==> src/rtl/alu_shift_pkg.sv <==
// Shared definitions for the shift sequencer: direction encodings and FSM states.
package alu_shift_pkg;

   localparam logic DIR_LEFT  = 1'b0;
   localparam logic DIR_RIGHT = 1'b1;

   typedef enum logic [1:0] {
      IDLE  = 2'd0,
      SHIFT = 2'd1,
      DONE  = 2'd2
   } state_t;

endpackage

==> src/rtl/shift_seq_if.sv <==
// Request/result bundle for shift_seq. SHIFT_SEQ_ARITH_EN adds the arith request bit.
interface shift_seq_if #(
   parameter int N  = 4,
   parameter int SW = $clog2(N) + 1
);

   // Valid/ready: a transfer happens on a posedge where valid && ready are both high;
   // the producer holds its payload stable while valid && !ready.
   logic          in_valid;
   logic          in_ready;
   logic          dir;
   logic [N-1:0]  a;
   logic [SW-1:0] amt;
`ifdef SHIFT_SEQ_ARITH_EN
   logic          arith;
`endif
   logic          out_valid;
   logic          out_ready;
   logic [N-1:0]  y;

`ifdef SHIFT_SEQ_ARITH_EN
   modport master (output in_valid, dir, a, amt, arith, out_ready,
                   input  in_ready, out_valid, y);
   modport slave  (input  in_valid, dir, a, amt, arith, out_ready,
                   output in_ready, out_valid, y);
`else
   modport master (output in_valid, dir, a, amt, out_ready,
                   input  in_ready, out_valid, y);
   modport slave  (input  in_valid, dir, a, amt, out_ready,
                   output in_ready, out_valid, y);
`endif

endinterface

==> src/rtl/shift_step.sv <==
// Single-step shifter datapath: one bit right (fill enters at MSB) or left (zero enters at LSB).
module shift_step
   import alu_shift_pkg::*;
#(
   parameter int N = 4
) (
   input  logic         dir,
   input  logic         fill,
   input  logic [N-1:0] d,
   output logic [N-1:0] y
);

   always_comb begin
      if (dir == DIR_RIGHT) begin
         y = {fill, d[N-1:1]};
      end else begin
         y = {d[N-2:0], 1'b0};
      end
   end

endmodule

==> src/rtl/shift_seq.sv <==
// Serial shift sequencer: accepts an operand, shifts one bit per clock, presents the result.
// Build with SHIFT_SEQ_ARITH_EN for sign-filling right shifts (extra arith request bit).
module shift_seq
   import alu_shift_pkg::*;
#(
   parameter int N  = 4,
   parameter int SW = $clog2(N) + 1
) (
   input  logic        clk,
   input  logic        rst,
   shift_seq_if.slave  bus,
   output logic        busy,
   output state_t      dbg_state
);

   state_t        state;
   state_t        state_n;
   logic [N-1:0]  data;
   logic [N-1:0]  step_y;
   logic [SW-1:0] cnt;
   logic [SW-1:0] amt_sat;
   logic          dir_r;
   logic          fill_r;
   logic          fill_in;
   logic          load;
   logic          step_en;
   logic          in_ready;
   logic          out_valid;

   // Distances of N or more all produce the fully shifted-out value, so cap at N.
   assign amt_sat = (bus.amt >= SW'(N)) ? SW'(N) : bus.amt;

`ifdef SHIFT_SEQ_ARITH_EN
   // Latching the original sign once keeps every step filling with the same bit.
   assign fill_in = bus.arith & (bus.dir == DIR_RIGHT) & bus.a[N-1];
`else
   assign fill_in = 1'b0;
`endif

   shift_step #(.N(N)) u_step (
      .dir  (dir_r),
      .fill (fill_r),
      .d    (data),
      .y    (step_y)
   );

   always_ff @(posedge clk) begin
      if (rst) begin
         state  <= IDLE;
         data   <= '0;
         cnt    <= '0;
         dir_r  <= DIR_LEFT;
         fill_r <= 1'b0;
      end else begin
         state <= state_n;
         if (load) begin
            data   <= bus.a;
            dir_r  <= bus.dir;
            fill_r <= fill_in;
            cnt    <= amt_sat;
         end else if (step_en) begin
            data <= step_y;
            cnt  <= cnt - SW'(1);
         end
      end
   end

   always_comb begin
      state_n   = state;
      in_ready  = 1'b0;
      out_valid = 1'b0;
      load      = 1'b0;
      step_en   = 1'b0;
      case (state)
         IDLE: begin
            in_ready = 1'b1;
            if (bus.in_valid) begin
               load    = 1'b1;
               state_n = (amt_sat == '0) ? DONE : SHIFT;
            end
         end
         SHIFT: begin
            step_en = 1'b1;
            if (cnt == SW'(1)) begin
               state_n = DONE;
            end
         end
         DONE: begin
            out_valid = 1'b1;
            if (bus.out_ready) begin
               state_n = IDLE;
            end
         end
         default: begin
            state_n = IDLE;
         end
      endcase
   end

   assign bus.in_ready  = in_ready;
   assign bus.out_valid = out_valid;
   assign bus.y         = data;
   assign busy          = (state != IDLE);
   assign dbg_state     = state;

endmodule

==> src/flat_wrapper.sv <==
// flat-port wrapper written by rule: the top's interface ports become plain ports
module shift_seq_flat import alu_shift_pkg::*;
#(
   parameter int N  = 4,
   parameter int SW = $clog2(N) + 1
)
  (clk, rst, busy, dbg_state, bus_in_valid, bus_dir, bus_a, bus_amt, bus_out_ready, bus_in_ready, bus_out_valid, bus_y);
  shift_seq_if #(.N(N), .SW(SW)) bus_i ();
  input  logic clk;
  input  logic rst;
  output logic busy;
  output state_t dbg_state;
  input wire logic [$bits(bus_i.in_valid)-1:0] bus_in_valid;
  input wire logic [$bits(bus_i.dir)-1:0] bus_dir;
  input wire logic [$bits(bus_i.a)-1:0] bus_a;
  input wire logic [$bits(bus_i.amt)-1:0] bus_amt;
  input wire logic [$bits(bus_i.out_ready)-1:0] bus_out_ready;
  output wire logic [$bits(bus_i.in_ready)-1:0] bus_in_ready;
  output wire logic [$bits(bus_i.out_valid)-1:0] bus_out_valid;
  output wire logic [$bits(bus_i.y)-1:0] bus_y;
  assign bus_i.in_valid = bus_in_valid;
  assign bus_i.dir = bus_dir;
  assign bus_i.a = bus_a;
  assign bus_i.amt = bus_amt;
  assign bus_i.out_ready = bus_out_ready;
  assign bus_in_ready = bus_i.in_ready;
  assign bus_out_valid = bus_i.out_valid;
  assign bus_y = bus_i.y;
  shift_seq #(.N(N), .SW(SW)) u_core (.clk(clk), .rst(rst), .bus(bus_i), .busy(busy), .dbg_state(dbg_state));
endmodule
==> config.mk <==
export PLATFORM = ihp-sg13g2
export DESIGN_NAME = shift_seq_flat
export DESIGN_NICKNAME = d
export VERILOG_FILES = /design/src/rtl/alu_shift_pkg.sv /design/src/rtl/shift_seq_if.sv /design/src/rtl/shift_step.sv /design/src/rtl/shift_seq.sv /design/src/flat_wrapper.sv
export SDC_FILE = /design/constraint.sdc
export NUM_CORES = 1
export LEC_CHECK = 0
export BUFFER_PORTS_ARGS = -buffer_cell sg13g2_buf_2
export CAP_MARGIN = 30
export CELL_PAD_IN_SITES_DETAIL_PLACEMENT = 1
export CELL_PAD_IN_SITES_GLOBAL_PLACEMENT = 1
export CORE_AREA = 18 18 81 84
export DETAILED_ROUTE_END_ITERATION = 8
export DIE_AREA = 0 0 99 102
export PLACE_DENSITY_LB_ADDON = 0.1
export SYNTH_ARGS = -nofsm -noshare
export SYNTH_HDL_FRONTEND = slang
export SYNTH_HIERARCHICAL = 1
export SYNTH_SLANG_ARGS = --single-unit
==> constraint.sdc <==
create_clock -name clk -period 1.1 [get_ports clk]
set_input_delay 0.22 -clock clk [delete_from_list [all_inputs] [get_ports clk]]
set_output_delay 0.22 -clock clk [all_outputs]
set_load 0.02 [all_outputs]
==> results of run 1 <==
-- layer usage --
layer / track usage / vias up / wire length (µm)
Metal5: 0 / - / 0
Metal3: 0.0658 / 0 / 1280
Metal1: - / 330 / -
Metal2: 0.0865 / 258 / 1250
Metal4: 0 / 0 / 0
-- stage by stage --
stage,total power (µW),hold slack [ps]
detailed placement,918,310
global route,1100,196
floorplan,827,273
finish,1030,199
CTS,1040,198
global placement,916,325
-- cell families (layout without fill, tap and decap cells) --
logic type	Yosys count	count (layout)	synth area share
flops	10	10	0.415
compound gates	20	20	0.187
mux	4	4	0.0630
other cells	2	11	0.0123
simple gates	28	28	0.207
xor+xnor	1	1	0.0123
buf+inv	11	37	0.103
-- cell type report --
type / count / area (µm²) / share of cell area
sequential: 10 / 490 / 0.342
inverter: 9 / 61.7 / 0.0430
multi-input combinational: 53 / 555 / 0.387
tie: 11 / 79.8 / 0.0557
timing repair buffer: 25 / 220 / 0.153
clock buffer: 3 / 27.2 / 0.0190
-- where the power goes --
part           switching, µW  internal [µW]
combinational            166            138
sequential              37.0            563
clock                   74.8           54.3
-- layout by cell type (no fill, tap or decap), drive strengths merged --
cell / n
a22oi: 1
nor3: 1
buf: 28
inv: 9
nand3: 1
nor2: 7
nor2b: 3
tiehi: 10
tielo: 1
dfrbpq: 10
xnor2: 1
mux2: 4
nand2: 4
and3: 1
o21ai: 8
and2: 1
a21oi: 4
a221oi: 7
nand2b: 10
-- registers in the layout (all words and copies together) (netlist names) --
| signal | cells |
|---|---|
| u_core/bus.y | 4 |
| u_core/dir_r | 1 |
| u_core/dbg_state | 2 |
| u_core/cnt | 3 |
-- worst min-delay path by stage --
stage,slack (ps),start,endpoint
floorplan,270,rst,u_core/dir_r
global placement,330,u_core/bus.y[3],u_core/bus.y[3]
detailed placement,310,u_core/bus.y[3],u_core/bus.y[3]
CTS,200,rst,u_core/cnt[2]
global route,200,rst,u_core/cnt[2]
finish,200,rst,u_core/cnt[2]
==> metrics.md, run 1 <==
| Metric | Value |
|---|---|
| Status | finished, final reports clean |
| Power per Cell Area | 721 nW/µm² |
| Layout Cells excl Fill | 111 |
| CP Launch Type | register |
| DP Worst Slack | 176 ps |
| FP Rows | 17 |
| Crit. path cell count | 4 |
| Well Taps | 0 |
| Pins over their fanout limit | 0 |
| Die Area | 10100 µm² |
| Final setup margin | 105 ps |
| Initial antenna violation count | 0 |
| Largest net degree at the start of global routing | 8 |
| Crit end category | output port |
| Top cells by count, synth | 10 x dfrbpq_1, 10 x nand2b_1, 8 x inv_1, 8 x o21ai_1, 7 x a221oi_1 |
| Setup TNS | 0 ps |
| Fillers | 314 |
| Wirelength, routed | 2530 µm |
| WP data arrival | 770 ps |
| Slew Limit Fails | 0 |
| Family with the most delay on the worst path | buffers and inverters |
| Syn_area_per_cell | 15.5 µm² |
| Worst hold stages | 2 |
| Peak supply drop | 3.69 mV |
| Post-placement cell count | 108 |
| Iteration-0 DRC Markers | 45 |
| Core ar. | 4010 µm² |
| Synth Flop Type | dfrbpq_1 |
| Cts bufs inserted | 3 |
| CTS tree | done |
| Core Util, Final | 0.357 |
| # diodes | 0 |
| Yosys reg bits | 10 |
| Worst-path clk slew | 60 ps |
| Pleak | 0.154 µW |
| Final Hold Viols | 0 |
| Syn. warnings | 5 |
| Most frequent cell on the critical path | buf_2 |
| Fraction of layout cells with a size suffix above 1 | 0.252 |
| Final Critical Period | 995 ps |
| Initial Util | 0.295 |
| CP max stage cell | dfrbpq_1 |
| First-pass GRT wire length | 4100 µm |
| Sink Count | 10 |
| Die W | 99 µm |
| CTS H-Tree Depth | 1 |
| CTS max path bufs | 2 |
| DRC viols | 0 |
| I/O pin count | 21 |
| Hold buffer count at CTS | 0 |
| Final ANT Viol Nets | 0 |
| Max Cap Viol | 0 |
| Post-synth top area share | 0.415 |
| FMAX | 1010 MHz |
| Net count, final | 125 |
| Worst r2r dst | u_core/cnt[1] |
| R2R cell count | 5 |
| IO buf count | 20 |
| Area grow syn2layout | 21.4% |
| Finished Cell Area | 1430 µm² |
| Slew HR | 0.919 |
| Vias after detailed routing | 588 |
| Clock latency on the worst-skew pair | 160 ps |
| Post-cts resize count | 0 |
| Crit path from | u_core/dbg_state[0] |
| Grt total ovfl | 0 |
| CTS root buffer | buf_2 |
| HPWL after DPL | 2100 µm |
| CP bufs+invs | 3 |
| Maximum fanout along the worst path | 7 |
| Vias per inst | 5.30 |
| Drt wl/cell | 22.8 µm |
| Ratio of final minimum period to clock period | 0.904 |
| HP Class | in2reg |
| Vias in the first global route | 701 |
| R2R setup slack | 190 ps |
| TritonRoute pass-1 iters | 4 |
| Kind of critical path | reg2out |
| Post-DP Area | 1410 µm² |
| RSZ-0062 raised after global routing | false |
| Critical Path Max Stage Delay | 210 ps |
| Post-synthesis sequential area ratio | 0.415 |
| Final GP Congestion | 0.508 |
| Critical Path End | busy |
| Post-Route Skew | 3.53 ps |
| Critical path, cell by cell | buf_2 -> nor2_2 -> inv_1 -> buf_2 |
| Largest cells by area after synthesis | dfrbpq_1 41%, a221oi_1 8.6%, nand2b_1 7.7% |
| Synth area leader | dfrbpq_1 |
| FF-to-FF Start | u_core/dbg_state[1] |
| # Post-CTS Setup Buffers | 0 |
| Die extent in y | 102 µm |
| Mapped Cells | 76 |
| Overall Global Routing Usage | 0.0377 |
| Post-Synthesis Cell Area | 1180 µm² |
| Synth cell types | 24 |
| Worst Max-Slew Pin Slew | 203 ps |
| Final Setup Violations | 0 |
| WP data required | 880 ps |
Power figures use the tool's default switching activity.
==> run 2: changes to the inputs <==
--- a/config.mk
+++ b/config.mk
@@ -5,6 +5,7 @@
 export SDC_FILE = /design/constraint.sdc
 export NUM_CORES = 1
 export LEC_CHECK = 0
+export ABC_AREA = 1
 export BUFFER_PORTS_ARGS = -buffer_cell sg13g2_buf_2
 export CAP_MARGIN = 30
 export CELL_PAD_IN_SITES_DETAIL_PLACEMENT = 1
==> run 2 against run 1 <==
Compared with the run above:
- global-route usage about the same
- critical path depth decreased by 1
- critical endpoint is now bus_out_valid
- worst setup slack improved by 44 ps
- sequential cell count unchanged
- wire length is 1.1% higher
- synthesized cell count is 17% higher
- utilization hardly changed
- die area did not move
- worst hold slack better by 6.5 ps
==> metrics.md, run 2 <==
| Metric | Value |
|---|---|
| Mapped Cells | 89 (+17%) |
| Final Hold Viols | 0 (unchanged) |
| TritonRoute pass-1 iters | 3 (-1) |
| Post-cts resize count | 0 (unchanged) |
| WP data arrival | 730 ps (-40 ps) |
| XOR/XNOR Fraction of Synth Area | 0 (-0.0123) |
| Grt total ovfl | 0 (unchanged) |
| Status | finished, final reports clean |
| Pleak | 0.154 µW (-0.16%) |
| Well Taps | 0 (unchanged) |
| CTS max path bufs | 2 (unchanged) |
| NetSw | 340 µW (+23%) |
| CP Launch Type | register |
| Setup TNS | 0 ps (unchanged) |
| Family with the most delay on the worst path | flip-flops |
| Most common cell after layout, fill and taps aside | buf_2 |
| Wire length on Metal2 | 1470 µm (+18%) |
| Largest cells by area after synthesis | dfrbpq_1 42%, nand2_1 12%, a21oi_1 8.5% |
| Logic pwr share | 0.303 (+0.009) |
| Critical path, cell by cell | inv_1 -> nor2_1 -> buf_2 |
| Iteration-0 DRC Markers | 13 (-71%) |
| Fraction of layout cells with a size suffix above 1 | 0.314 (+0.0618) |
| Slew HR | 0.904 (-0.0150) |
| Top cells by count, synth | 19 x nand2_1, 11 x a21oi_1, 10 x dfrbpq_1, 10 x inv_1, 8 x nand2_2 |
| Metal4 WL | 11 µm (+11 µm) |
| Final GP Congestion | 0.451 (-11%) |
| RSZ-0062 raised after global routing | false |
| Net count, final | 135 (+8.0%) |
| Max Cap Viol | 0 (unchanged) |
| Sink Count | 10 (unchanged) |
| Design internal power | 755 µW (about the same) |
| Core ar. | 4010 µm² (unchanged) |
| Die Area | 10100 µm² (unchanged) |
| CP bufs+invs | 2 (-1) |
| Syn. warnings | 5 (unchanged) |
| Worst Max-Slew Pin Slew | 241 ps (+37.6 ps) |
| FMAX | 1050 MHz (+4.6%) |
| First-pass GRT wire length | 4150 µm (+1.2%) |
| Cts bufs inserted | 3 (unchanged) |
| Largest net degree at the start of global routing | 9 (+1) |
| Ratio of final minimum period to clock period | 0.864 (-0.0401) |
| Die W | 99 µm (unchanged) |
| Drt wl/cell | 21.1 µm (-7.3%) |
| Maximum fanout along the worst path | 6 (-1) |
| Sequential share of power | 0.573 (-0.008) |
| CTS H-Tree Depth | 1 (unchanged) |
| Metal3 Routed Length | 1080 µm (-16%) |
| Vias after detailed routing | 610 (+3.7%) |
| Post-Synthesis Cell Area | 1170 µm² (-1.1%) |
| Compound-Gate Fraction of Synth Area | 0.166 (-0.0213) |
| Largest family of logic cells by synthesized area | simple AND/OR/NAND/NOR gates |
| Power, Total | 1100 µW (+6.0%) |
| Commonest non-fill, non-tap cells in the layout | 23 x buf_2, 19 x nand2_1, 11 x a21oi_1 |
| Vias in the first global route | 670 (-4.4%) |
| I/O pin count | 21 (unchanged) |
| DRC viols | 0 (unchanged) |
| Post-synthesis mux area share | 0 (-0.0630) |
| Synth cell types | 19 (-21%) |
| Die extent in y | 102 µm (unchanged) |
| Power per Cell Area | 763 nW/µm² (+5.9%) |
| Crit end category | output port |
| Vias per inst | 5.04 (-4.8%) |
| # Post-CTS Setup Buffers | 0 (unchanged) |
| Final ANT Viol Nets | 0 (unchanged) |
| Peak supply drop | 6.53 mV (+77%) |
| Area grow syn2layout | 22.8% |
| Post-synth top area share | 0.419 (+0.00455) |
| Clock Power Share | 0.124 (about the same) |
| Max FFs per register | 4 (unchanged) |
| Critical Path Max Stage Delay | 270 ps (+60 ps) |
| IO buf count | 20 (unchanged) |
| Worst-path clk slew | 60 ps (about the same) |
| Post-synthesis sequential area ratio | 0.419 (+0.00455) |
| Wirelength, routed | 2560 µm (+1.1%) |
| CTS root buffer | buf_2 |
| Syn_area_per_cell | 13.1 µm² (-16%) |
| # diodes | 0 (unchanged) |
| Clock latency on the worst-skew pair | 160 ps (about the same) |
| Pins over their fanout limit | 0 (unchanged) |
| Final Hold Slack | 206 ps (+6.51 ps) |
| Kind of critical path | reg2out |
| Slew Limit Fails | 0 (unchanged) |
| Post-placement cell count | 118 (+9.3%) |
| CP max stage cell | dfrbpq_1 |
| Most frequent cell after synthesis | nand2_1 |
| Final Critical Period | 950 ps (-44.1 ps) |
| Yosys reg bits | 10 (unchanged) |
| CTS tree | done |
| Switching share of power | 0.311 (+0.0420) |
| Initial antenna violation count | 0 (unchanged) |
| Synth area leader | dfrbpq_1 |
| Initial Util | 0.291 (-0.00317) |
| Final Setup Violations | 0 (unchanged) |
| Post-Route Skew | 0.952 ps (-2.58 ps) |
| HPWL after DPL | 2140 µm (+1.7%) |
| Hold buffer count at CTS | 0 (unchanged) |
| Simple-gate portion of the synthesized area | 0.318 (+0.111) |
| FP Rows | 17 (unchanged) |
| Layout Cells excl Fill | 121 (+9.0%) |
| Overall Global Routing Usage | 0.0381 (+0.000417) |
| HP Class | in2reg |
| Synth Flop Type | dfrbpq_1 |
| WP data required | 880 ps (about the same) |
[run 2: cell count changes in the layout (fill, tap and decap cells not counted), moves of 4 or more]
cell / change
a21oi_1: +7
a221oi_1: -7
nand2_1: +15
nand2_2: +8
nand2b_1: -9
nand3_1: +5
o21ai_1: -4
[run 2: final timing paths]
path                             from         endpoint  depth (start not counted)  slack, ps
setup reg to reg  u_core/dbg_state[1]    u_core/cnt[1]                          6        170
setup / recovery  u_core/dbg_state[1]    bus_out_valid                          3        150
hold reg to reg       u_core/bus.y[3]  u_core/bus.y[3]                          2        330
hold / removal                    rst    u_core/cnt[2]                          2        210
[run 2: per-stage QoR]
step                      cell area [µm²]  utilization  setup slack, ps
after global placement               1410        0.351              111
final                                1440        0.358              150
after global routing                 1440        0.358             59.7
after floorplan                      1230            -              227
after CTS                            1440        0.358              115
after detailed placement             1410        0.351              124
[run 2: power groups by stage]
stage | logic (µW) | registers [µW] | clock network (µW)
after floorplan | 215 | 644 | 0
after global placement | 336 | 640 | 0
after detailed placement | 338 | 639 | 0
after CTS | 340 | 629 | 150
after global routing | 375 | 637 | 168
final | 332 | 627 | 136
[run 2: cell type report]
cell class              instances  area [µm²]
repair buffers                 21         189
flip-flops and latches         10         490
tie cells                      11        79.8
fillers                       312        2570
multi-input cells              63         566
inverters                      13        83.5
clock buffers                   3        27.2
[run 2: per-layer routing]
metal   GRT usage  part of all wire  vias to the layer above
Metal1          -                 -                      347
Metal3     0.0580              0.42                        2
Metal4          0            0.0043                        0
Metal5          0                 0                        -
Metal2     0.0983              0.57                      261
[run 2: cells by family after synthesis]
kind of cell | count (synthesis)
flops | 10
other cells | 2
simple gates | 43
buf+inv | 14
compound gates | 20
